===== src/rtl/pipe_pkg.sv =====
// Shared types and constants for the inter-stage pipeline buffer.
// Optional stall counter in the top is enabled by PIPE_BUF_STALL_CNT_EN.
package pipe_pkg;

   // Occupancy of the buffer. 2'b11 is unreachable and decodes as EMPTY.
   typedef enum logic [1:0] {
      EMPTY = 2'b00,
      ONE   = 2'b01,
      FULL  = 2'b10
   } buf_state_t;

   // Bubble instruction word for a 16-bit processor stage payload.
   localparam logic [15:0] PIPE_NOP_INSN = 16'h0000;

endpackage


===== src/rtl/pipe_data_reg.sv =====
// W-bit payload register: async active-low reset to RST_VAL,
// synchronous clear to RST_VAL (wins over load), synchronous load.
module pipe_data_reg #(
   parameter int unsigned    W       = 16,
   parameter logic [W-1:0]   RST_VAL = {W{1'b0}}
) (
   input  logic         clk,
   input  logic         rst,
   input  logic         i_clear,
   input  logic         i_load,
   input  logic [W-1:0] i_d,
   output logic [W-1:0] o_q
);

   logic [W-1:0] r_q;

   // Hold, clear to the bubble value, or capture new data.
   always_ff @(posedge clk or negedge rst) begin
      if (!rst) begin
         r_q <= RST_VAL;
      end else if (i_clear) begin
         r_q <= RST_VAL;
      end else if (i_load) begin
         r_q <= i_d;
      end
   end

   assign o_q = r_q;

endmodule


===== src/rtl/pipe_skid_buffer.sv =====
// Two-entry valid/ready pipeline buffer with synchronous flush.
// Handshake: a transfer happens on a rising edge where valid and ready are
// both 1; valid may rise without waiting for ready and the payload is held
// by the sender until it transfers. in_ready and out_valid come straight
// from state flops, so out_ready never reaches in_ready combinationally.
// Optional stall counter: define PIPE_BUF_STALL_CNT_EN.
module pipe_skid_buffer
   import pipe_pkg::*;
#(
   parameter int unsigned  W         = 16,
   parameter logic [W-1:0] NOP_VALUE = {W{1'b0}},
   parameter int unsigned  CNT_W     = 16
) (
   input  logic             clk,
   input  logic             rst,
   input  logic             flush,
   input  logic             in_valid,
   output logic             in_ready,
   input  logic [W-1:0]     in_data,
   output logic             out_valid,
   input  logic             out_ready,
   output logic [W-1:0]     out_data,
`ifdef PIPE_BUF_STALL_CNT_EN
   output logic [CNT_W-1:0] stall_cnt,
`endif
   output buf_state_t       o_dbg_state
);

   buf_state_t   r_state;
   buf_state_t   w_next;
   logic         w_in_fire;
   logic         w_out_fire;
   logic         w_main_load;
   logic         w_main_from_skid;
   logic         w_skid_load;
   logic [W-1:0] w_main_d;
   logic [W-1:0] w_skid_q;

   assign w_in_fire  = in_valid & in_ready;
   assign w_out_fire = out_valid & out_ready;
   assign w_main_d   = w_main_from_skid ? w_skid_q : in_data;

   // State register.
   always_ff @(posedge clk or negedge rst) begin
      if (!rst) begin
         r_state <= EMPTY;
      end else begin
         r_state <= w_next;
      end
   end

   // Next state and register load enables; flush overrides everything.
   always_comb begin
      w_next           = r_state;
      w_main_load      = 1'b0;
      w_main_from_skid = 1'b0;
      w_skid_load      = 1'b0;
      case (r_state)
         ONE: begin
            if (w_in_fire && w_out_fire) begin
               w_main_load = 1'b1;
            end else if (w_in_fire) begin
               w_next      = FULL;
               w_skid_load = 1'b1;
            end else if (w_out_fire) begin
               w_next = EMPTY;
            end
         end
         FULL: begin
            if (w_out_fire) begin
               w_next           = ONE;
               w_main_load      = 1'b1;
               w_main_from_skid = 1'b1;
            end
         end
         default: begin
            // EMPTY and the illegal encoding behave identically.
            if (w_in_fire) begin
               w_next      = ONE;
               w_main_load = 1'b1;
            end else begin
               w_next = EMPTY;
            end
         end
      endcase
      if (flush) begin
         w_next           = EMPTY;
         w_main_load      = 1'b0;
         w_main_from_skid = 1'b0;
         w_skid_load      = 1'b0;
      end
   end

   // Handshake outputs decoded from the state flops only.
   always_comb begin
      out_valid   = (r_state == ONE) || (r_state == FULL);
      in_ready    = (r_state != FULL);
      o_dbg_state = r_state;
   end

   pipe_data_reg #(.W(W), .RST_VAL(NOP_VALUE)) u_main (
      .clk     (clk),
      .rst     (rst),
      .i_clear (flush),
      .i_load  (w_main_load),
      .i_d     (w_main_d),
      .o_q     (out_data)
   );

   pipe_data_reg #(.W(W), .RST_VAL(NOP_VALUE)) u_skid (
      .clk     (clk),
      .rst     (rst),
      .i_clear (flush),
      .i_load  (w_skid_load),
      .i_d     (in_data),
      .o_q     (w_skid_q)
   );

`ifdef PIPE_BUF_STALL_CNT_EN
   logic [CNT_W-1:0] r_stall_cnt;

   // Count cycles where a live head is refused; saturate, survive flush.
   always_ff @(posedge clk or negedge rst) begin
      if (!rst) begin
         r_stall_cnt <= {CNT_W{1'b0}};
      end else if (out_valid && !out_ready && (r_stall_cnt != {CNT_W{1'b1}})) begin
         r_stall_cnt <= r_stall_cnt + {{(CNT_W-1){1'b0}}, 1'b1};
      end
   end

   assign stall_cnt = r_stall_cnt;
`endif

endmodule


===== config.mk =====
export PLATFORM = ihp-sg13g2
export DESIGN_NAME = pipe_skid_buffer
export DESIGN_NICKNAME = d
export VERILOG_FILES = /design/src/rtl/pipe_pkg.sv /design/src/rtl/pipe_data_reg.sv /design/src/rtl/pipe_skid_buffer.sv
export SDC_FILE = /design/constraint.sdc
export NUM_CORES = 1
export LEC_CHECK = 0
export ABC_AREA = 1
export BUFFER_PORTS_ARGS = -buffer_cell sg13g2_buf_4
export CORE_MARGIN = 20
export CORE_UTILIZATION = 55
export CTS_CLUSTER_SIZE = 5
export DETAILED_ROUTE_END_ITERATION = 8
export GPL_TIMING_DRIVEN = 0
export PLACE_DENSITY = 0.81
export SLEW_MARGIN = 10
export SYNTH_ARGS = -nofsm -noshare
export SYNTH_HDL_FRONTEND = slang
export SYNTH_SLANG_ARGS = --single-unit

===== constraint.sdc =====
create_clock -name clk -period 1 [get_ports clk]
set_input_delay 0.1 -clock clk [delete_from_list [all_inputs] [get_ports clk]]
set_output_delay 0.1 -clock clk [all_outputs]
set_load 0.1 [all_outputs]

==> results of run 1 <==
==> layout make-up <==
cell class,instances,area (µm²),share of cell area (%)
sequential,34,1670,35.0
multi-input combinational,157,1440,30.1
timing repair buffer,84,1160,24.2
buffer,12,216,4.52
inverter,23,132,2.77
clock buffer,9,131,2.74
clock inverter,6,32.7,0.684
==> kinds of logic after synthesis <==
kind of cell | Yosys count | share of synthesized area [%]
flip-flops | 34 | 49.3
XOR/XNOR | 1 | 0.429
buffers and inverters | 36 | 10.3
AO/OA/AOI/OAI | 18 | 4.83
AND/OR/NAND/NOR | 138 | 35.2
==> cells in the mapped netlist <==
master and count:
a21oi_1 1, buf_1 4, buf_16 1, buf_2 2
buf_4 2, buf_8 4, dfrbpq_1 34, inv_1 22
inv_4 1, nand2_1 53, nand2_2 22, nand3_1 54
nor2_1 6, nor2_2 3, o21ai_1 17, xnor2_1 1
==> metrics by stage <==
step	TNS (ns)	worst slack [ns]	utilization [%]	hold slack (ns)	cells
after floorplan	-2.39	-0.130	-	0.197	227
after global placement	-0.656	-0.0404	68.0	0.275	267
after detailed placement	-6.59	-0.457	70.0	0.280	283
after CTS	-1.13	-0.0479	77.8	0.0446	318
after global routing	-3.70	-0.172	81.2	0.0400	325
final	-1.79	-0.0979	81.2	0.0500	325
==> critical path: stages (launching register included) <==
cell and delay [ns]:
dfrbpq_2 0.22, inv_4 0.04, buf_1 0.09, nor2_2 0.07, nand3_1 0.14, nand3_1 0.11
buf_8 0.09, buf_2 0.12, nand2_2 0.06, nand2_1 0.04
==> cell usage in the layout (no fill, tap or decap), drive strengths merged <==
master,synthesis,layout
nand3,54,54
buf,13,105
a21oi,1,1
nand2,75,75
o21ai,17,17
xnor2,1,1
inv,23,29
nor2,9,9
dfrbpq,34,34
==> layer usage <==
layer	track usage, %	up-vias	wire [µm]
Metal2	18.6	835	3930
Metal1	-	955	-
Metal3	11.9	43	3260
Metal5	0	-	0
Metal4	0	0	208
==> registers in the layout (all words and copies together) (netlist names) <==
signal       cells
o_dbg_state      2
u_main.o_q      16
u_skid.o_q      16
==> report_power, final <==
part | internal, µW | total [µW] | switching (µW)
Sequential | 1950 | 1990 | 37.1
Clock | 347 | 672 | 324
Combinational | 308 | 832 | 524
==> what timing repair did <==
item | in CTS | in global routing
setup buffers | 21 | 8
gates resized for setup | 28 | 21
setup endpoints to repair | 27 | 33
hold buffers | 0 | 0
pin swaps | 7 | 8
==> worst min-delay path by stage <==
stage / cells past startpoint / slack [ns] / to / start
2_1_floorplan: 0 / 0.20 / u_main.o_q[0] / rst
3_3_place_gp: 3 / 0.27 / u_skid.o_q[15] / in_data[15]
3_5_place_dp: 3 / 0.28 / u_skid.o_q[5] / in_data[5]
4_1_cts: 3 / 0.04 / u_skid.o_q[3] / in_data[3]
5_1_grt: 3 / 0.04 / u_skid.o_q[8] / in_data[8]
6_report: 3 / 0.05 / u_skid.o_q[3] / in_data[3]
==> results_dict.tcl, run 1 <==
set metrics [dict create \
    maxCapViolations 0 \
    setup_viol 26 \
    cts_buffers 9 \
    netlist_instances 227 \
    antenna_found_initial 0 \
    finalNetCount 342 \
    insertion_delay_ns 0.22 \
    vias_per_cell 5.64 \
    root_buffer "buf_4" \
    timing.final.crit_share_pct 110 \
    drt_wl_total_um 7400 \
    num-fill-cells 234 \
    tightestPinTransition_ns 0.245 \
    crit_path_end_kind "flip-flop" \
    ys_ff_latch 34 \
    dr.pass1.iters 4 \
    cts_buffer_depth 2 \
    yosysTopAreaCell "dfrbpq_1" \
    hold_class "in2reg" \
    status "finished, violations left" \
    cp-endpoint "u_main.o_q[6]" \
    syn_avg_cell_area_um2 14.9 \
    globalplace.congestion 0.493 \
    areaGrowthSynthToFinish_pct 41.2 \
    syn_area_um2 3380 \
    taps 0 \
    slew_violations 0 \
    dpl_cell_area_um2 4110 \
    die_h_um 118 \
    yosysTopAreaCellShare_pct 49.3 \
    worst_slack_ns -0.0979 \
    drive_above_1_share_pct 37.5 \
    start_util_pct 57.5 \
    hold_viol 0 \
    portBuffers 40 \
    worst_r2r_endpoint "u_main.o_q[6]" \
    finalCriticalPeriod_ns 1.10 \
    grt_max_degree 9 \
    cts.sinks 34 \
    io-pin-count 41 \
    synthTopCellsByArea "dfrbpq_1 49%, nand3_1 14%, nand2_1 11%, nand2_2 7.1%, o21ai_1 4.6%" \
    p_total_uw 3490 \
    vias 1833 \
    antenna-diode-count 0 \
    crit_path_start_kind "flip-flop" \
    drv_fanout 0 \
    violations "negative setup slack" \
    grt_overflow 0 \
    max_slew_margin_pct 90.2 \
    grt_util_all_layers_pct 7.40 \
    core_area_um2 5880 \
    r2r_cells 9 \
    clk_pin_slew_ns 0.04 \
    rsz0062_at_grt "true" \
    worst-endpoint-arrival_ns 1.19 \
    dieArea_um2 14000 \
    rrSetupSlack_ns -0.1 \
    crit_required_ns 1.10 \
    hpwlAfterDp_um 5240 \
    skew_ns 0.00639 \
    drt_iter0_drc 65 \
    cts_max_level 3 \
    grt_pass1_vias 1843 \
    design_area_um2 4770 \
    cp-startpoint "o_dbg_state[0]" \
    ys_seq_area_share_pct 49.3 \
    ant_nets 0 \
    crit_type "reg2reg" \
    rows 20 \
    yosys_warnings 1 \
    leakage_uw 0.115 \
    wl_per_cell_um 22.8 \
    cts_tree "built" \
    r2r-start "o_dbg_state[0]" \
    synth_nets 248 \
    grt_pass1_wl_um 11400 \
    max_freq_ghz 0.911 \
    ir_worst_vdd_v 0.00821 \
    yosysUniqueCellTypes 16 \
    power.density_nw_per_um2 731 \
    drc 0 \
    critPathMaxFanout 6 \
    fp.dieW_um 118 \
]
No activity file was read; power rests on OpenSTA's default activity.
==> inputs of run 2 (changes only) <==
Settings changed: CORE_UTILIZATION 55 to 54, PLACE_DENSITY 0.81 to 0.8, SYNTH_HIERARCHICAL set to 1.
==> run 2 against run 1 <==
Net effect:
- the flow still finishes with violations (negative setup slack)
- wire length up 8.4%
- count of clock-buffer cells in the layout did not move
- maximum frequency fell by 4.8%
- clock power grew 1%
- cell count decreased by 13%
- clock skew about the same
- utilization is 5.4 points higher
- synthesized area down 5.5%
- die area shrank 2.5%
- largest cell class unchanged
==> results_dict.tcl, run 2 <==
set metrics [dict create \
    status "finished, violations left" \
    violations "negative setup slack" \
    drv_fanout 0 \
    dr.pass1.iters 4 \
    synthTopCellsByArea "dfrbpq_1 52%, nand2_1 17%, nand3_1 9.7%, mux2_1 5.7%, mux2_2 3.7%" \
    ant_nets 0 \
    vias_per_cell 6.05 \
    synth-main-ff-cell "dfrbpq_1" \
    areaGrowthSynthToFinish_pct 48.6 \
    final_cell_mix "47 x buf_4, 43 x nand2_2, 34 x nand3_1" \
    r2r-start "o_dbg_state[1]" \
    crit_type "reg2reg" \
    skew_ns 0.00610 \
    wl_per_cell_um 28.2 \
    drc 0 \
    cts.sinks 34 \
    finalCriticalPeriod_ns 1.15 \
    hold_path.startpoint "in_data[0]" \
    critical_path_buf_inv_count 7 \
    crit_path_top_delay_cell "dfrbpq_2" \
    yosysMostFrequentCell "nand2_1" \
    crit_required_ns 1.11 \
    max_stage_delay_ns 0.20 \
    grt_util_all_layers_pct 7.69 \
    place_inst 243 \
    maxCapViolations 0 \
    power.density_nw_per_um2 672 \
    antenna_found_initial 0 \
    setup_viol 33 \
    hold_viol 0 \
    finalNetCount 301 \
    cts_tree "built" \
    min_path_cells 3 \
    clk_pin_slew_ns 0.04 \
    leakage_uw 0.0991 \
    crit_path_start_kind "flip-flop" \
    critPathMaxFanout 4 \
    timing.final.crit_share_pct 115 \
    tightestPinTransition_ns 0.237 \
    slew_violations 0 \
    netlist_instances 190 \
    grt_max_degree 9 \
    syn_avg_cell_area_um2 16.8 \
    globalplace.congestion 0.514 \
    synthTopCellsByCount "74 x nand2_1, 34 x dfrbpq_1, 34 x nand3_1" \
    ys_seq_area_share_pct 52.1 \
    drt_iter0_drc 99 \
    cts_buffers 9 \
    whs_endpoint "u_skid/o_q[0]" \
    drive_above_1_share_pct 47.9 \
    grt_pass1_vias 1800 \
    fp.dieW_um 117 \
    vias 1718 \
    finish.cell_count_without_fillers 284 \
    yosysUniqueCellTypes 19 \
    synth_nets 211 \
    insertion_delay_ns 0.22 \
    crit_path_end_kind "flip-flop" \
    cts_buffer_depth 2 \
    dieArea_um2 13700 \
    die_h_um 117 \
    ir_worst_vdd_v 0.00463 \
    crit_family "buffers and inverters" \
    start_util_pct 58.3 \
    rsz0062_at_grt "true" \
    final_common_cell "buf_4" \
    r2r_cells 11 \
    io-pin-count 41 \
    root_buffer "buf_4" \
    crit_chain "nand2b_2 > nor3_2 > nand2_2 > buf_1 > buf_1 > buf_1 > buf_1 > buf_1 > buf_1 > buf_1 > nand2_1" \
    p_total_uw 3190 \
    design_area_um2 4750 \
    syn_area_um2 3200 \
    rows 19 \
    ys_ff_latch 34 \
    worst_slack_ns -0.153 \
    yosysTopAreaCell "dfrbpq_1" \
    hold_class "in2reg" \
    grt_pass1_wl_um 11600 \
    dpl_cell_area_um2 3890 \
    max_slew_margin_pct 90.5 \
    core_area_um2 5480 \
    worst_r2r_endpoint "o_dbg_state[1]" \
    yosys_warnings 5 \
    worst-endpoint-arrival_ns 1.26 \
    cp_common_cell "buf_1" \
    drt_wl_total_um 8020 \
    portBuffers 40 \
    grt_overflow 0 \
    cts_max_level 3 \
    antenna-diode-count 0 \
    rrSetupSlack_ns -0.15 \
    max_freq_ghz 0.867 \
    taps 0 \
    yosysTopAreaCellShare_pct 52.1 \
    hpwlAfterDp_um 4960 \
]
run 2: kinds of logic (layout without fill, tap and decap cells):
kind of cell | Yosys count | count (layout) | share of synthesized area, %
flops | 34 | 34 | 52.1
mux | 16 | 16 | 9.43
compound gates | 3 | 3 | 0.852
buf+inv | 18 | 112 | 7.78
simple gates | 119 | 119 | 29.8
run 2: power breakdown:
part           total (µW)  internal (µW)  switching [µW]
sequential           1920           1900            22.4
combinational         584            244             341
clock                 682            347             334
run 2: repair_timing:
action | in CTS | in global routing
pin swaps | 18 | 17
gates resized for setup | 69 | 19
setup endpoints to repair | 32 | 36
cloned | 0 | 0
hold buffers | 0 | 0
setup buffers | 35 | 6
hold endpoints to repair | 0 | 0
run 2: final cells by class:
type / count / area (µm²)
clock buffers: 9 / 131
clock inverters: 6 / 32.7
multi-input cells: 138 / 1460
flip-flops and latches: 34 / 1670
inverters: 8 / 59.9
plain buffers: 9 / 223
fillers: 174 / 733
repair buffers: 80 / 1170
run 2: stage by stage:
step / setup slack, ns / setup TNS [ns] / util [%] / hold slack, ns
after floorplan: -0.470 / -9.91 / - / 0.197
after global placement: -0.126 / -2.26 / 69.2 / 0.274
after detailed placement: -0.361 / -7.61 / 71.0 / 0.279
after CTS: -0.102 / -2.56 / 86.1 / 0.0472
after global routing: -0.224 / -5.05 / 86.6 / 0.0437
final: -0.153 / -3.14 / 86.6 / 0.0623
run 2: worst max-delay path by stage:
| stage | start | end | slack [ns] | cells past startpoint |
|---|---|---|---|---|
| after floorplan | o_dbg_state[1] | u_main/o_q[10] | -0.47 | 10 |
| after global placement | o_dbg_state[0] | u_main/o_q[9] | -0.13 | 10 |
| after detailed placement | flush | u_skid/o_q[7] | -0.36 | 11 |
| after CTS | o_dbg_state[1] | u_main/o_q[6] | -0.10 | 11 |
| after global routing | o_dbg_state[1] | u_main/o_q[8] | -0.22 | 10 |
| final | o_dbg_state[1] | o_dbg_state[1] | -0.15 | 11 |
run 2: worst reg2reg max path, stage by stage (launching register included):
cell	delay, ns
dfrbpq_2	0.20
nand2b_2	0.14
nor3_2	0.09
nand2_2	0.07
buf_1	0.08
buf_1	0.06
buf_1	0.06
buf_1	0.07
buf_1	0.07
buf_1	0.08
buf_1	0.08
nand2_1	0.04
run 2: layer usage:
layer / track usage [%] / up-vias / routed length [µm]
Metal3: 11.5 / 84 / 3080
Metal4: 0 / 6 / 551
Metal1: - / 829 / -
Metal5: 0 / - / 40
Metal2: 20.3 / 799 / 4340
==> inputs of run 3 (changes only) <==
Settings changed: CORE_UTILIZATION 54 to 59, CTS_CLUSTER_SIZE 5 to unset, PLACE_DENSITY 0.8 to 0.87.
Clock period 1 ns to 1.4 ns, I/O delays scaled along.
==> run 3 against run 2 <==
Net effect:
- the flow now finishes without violations
- final area shrank 14%
- non-clock buffer count shrank 21
- total power down 31%
- via count is 12% lower
- clock power is 29% lower
- critical path type unchanged
- largest cell class unchanged
==> results_dict.tcl, run 3 (synthesis results as in run 2) <==
set metrics [dict create \
    portBuffers 40 \
    io-pin-count 41 \
    worst_r2r_endpoint "u_skid/o_q[15]" \
    r2r-start "o_dbg_state[1]" \
    grt_max_degree 9 \
    drt_wl_total_um 6650 \
    power.density_nw_per_um2 535 \
    rrSetupSlack_ns 0.13 \
    crit_path_end_kind "flip-flop" \
    drive_above_1_share_pct 30.8 \
    rows 18 \
    grt_pass1_vias 1584 \
    dr.pass1.iters 4 \
    maxCapViolations 0 \
    crit_family "simple AND/OR/NAND/NOR gates" \
    hold_viol 0 \
    r2r_cells 9 \
    drv_fanout 0 \
    start_util_pct 64.4 \
    final_cell_mix "73 x nand2_1, 49 x buf_4, 34 x nand3_1" \
    root_buffer "buf_4" \
    critical_path_buf_inv_count 4 \
    finalNetCount 280 \
    globalplace.congestion 0.493 \
    skew_ns 0.00902 \
    clk_pin_slew_ns 0.04 \
    cts_buffer_depth 2 \
    final_common_cell "nand2_1" \
    worst_slack_ns 0.133 \
    die_h_um 114 \
    crit_cells 9 \
    timing.final.crit_share_pct 90.5 \
    cts_max_level 3 \
    drt_iter0_drc 109 \
    slew_violations 0 \
    rsz0062_at_grt "false" \
    max_freq_ghz 0.789 \
    ctsHoldBuffers 0 \
    dpl_worst_slack_ns 0.00213 \
    cp_common_cell "nand2_1" \
    internal_power_uw 1730 \
    taps 0 \
    wl_per_cell_um 25.3 \
    setup_viol 0 \
    hold_slack_ns 0.0996 \
    critPathMaxFanout 8 \
    max_stage_delay_ns 0.20 \
    crit_path_top_delay_cell "dfrbpq_2" \
    leakage_uw 0.0875 \
    dieArea_um2 12900 \
    antenna_found_initial 0 \
    hpwlAfterDp_um 5330 \
    min_path_cells 3 \
    finalCriticalPeriod_ns 1.27 \
    crit_path_start_kind "flip-flop" \
    p_clk_share_pct 21.9 \
    cts_buffers 9 \
    hold_path.startpoint "in_data[10]" \
    drc 0 \
    grt_pass1_wl_um 10300 \
    antenna-diode-count 0 \
    netSwitchingPower_uw 465 \
    grt_util_all_layers_pct 7.61 \
    max_slew_margin_pct 90.7 \
    tightestPinTransition_ns 0.234 \
    crit_required_ns 1.50 \
    crit_type "reg2reg" \
    pwr-share-seq_pct 62.6 \
    areaGrowthSynthToFinish_pct 28.3 \
    p_sw_share_pct 21.2 \
    comb_power_share_pct 15.5 \
    status "completed" \
    cts.sinks 34 \
    whs_endpoint "u_skid/o_q[10]" \
    insertion_delay_ns 0.22 \
    vias 1519 \
    cts_tree "built" \
    fp.dieW_um 114 \
    hold_class "in2reg" \
    crit_chain "nand2b_2 > nor3_1 > nand2_1 > inv_1 > buf_8 > buf_2 > buf_1 > nand3_1 > nand2_1" \
    ir_worst_vdd_v 0.00903 \
    ant_nets 0 \
    vias_per_cell 5.78 \
    worst-endpoint-arrival_ns 1.36 \
    core_area_um2 4960 \
    grt_overflow 0 \
]
==> run 3: per-stage QoR <==
step,total power [µW],std cells,util [%],setup TNS [ns],area [µm²]
floorplan,1600,190,-,-0.779,3220
global placement,1700,230,76.5,0,3800
detailed placement,1720,243,78.4,0,3890
CTS,2190,258,81.7,0,4050
global route,2260,263,82.6,0,4100
finish,2190,263,82.6,0,4100
==> run 3: tightest hold or removal path: cells and delay by family <==
family	cells	cell delay, ns
AND/OR/NAND/NOR	2	0.08
buffers and inverters	1	0.06
==> run 3: area by class of cell <==
type	count	area [µm²]
timing repair buffer	58	717
sequential	34	1670
inverter	8	52.6
clock inverter	6	32.7
clock buffer	9	131
multi-input combinational	138	1300
buffer	10	196
fill	194	864
==> run 3: worst max path at each step <==
stage	slack, ns	from	endpoint
5_1_grt	0.007	o_dbg_state[1]	u_skid/o_q[15]
2_1_floorplan	-0.07	o_dbg_state[1]	u_main/o_q[10]
3_5_place_dp	0.002	flush	u_skid/o_q[4]
4_1_cts	0.02	o_dbg_state[0]	u_main/o_q[7]
3_3_place_gp	0.28	o_dbg_state[0]	u_main/o_q[11]
6_report	0.13	o_dbg_state[1]	u_skid/o_q[15]
==> run 3: routing by layer <==
| metal | vias up | share of wire (%) | routed length [µm] | global-route usage (%) |
|---|---|---|---|---|
| Metal2 | 686 | 57 | 3760 | 21.0 |
| Metal3 | 38 | 40 | 2660 | 10.5 |
| Metal4 | 2 | 3.5 | 230 | 0.418 |
| Metal1 | 793 | - | - | - |
| Metal5 | - | 0.045 | 3 | 0 |
==> run 3: power groups by stage <==
| stage | sequential, µW | combinational [µW] | clock (µW) |
|---|---|---|---|
| 6_report | 1370 | 339 | 481 |
| 5_1_grt | 1370 | 358 | 528 |
| 4_1_cts | 1370 | 334 | 486 |
| 3_5_place_dp | 1390 | 333 | 0 |
| 3_3_place_gp | 1390 | 315 | 0 |
| 2_1_floorplan | 1490 | 107 | 0 |
==> run 3: timing repair <==
item / in CTS / in global routing
endpoints found under the setup margin: 0 / 20
resized for setup: 0 / 4
setup buffers: 0 / 5
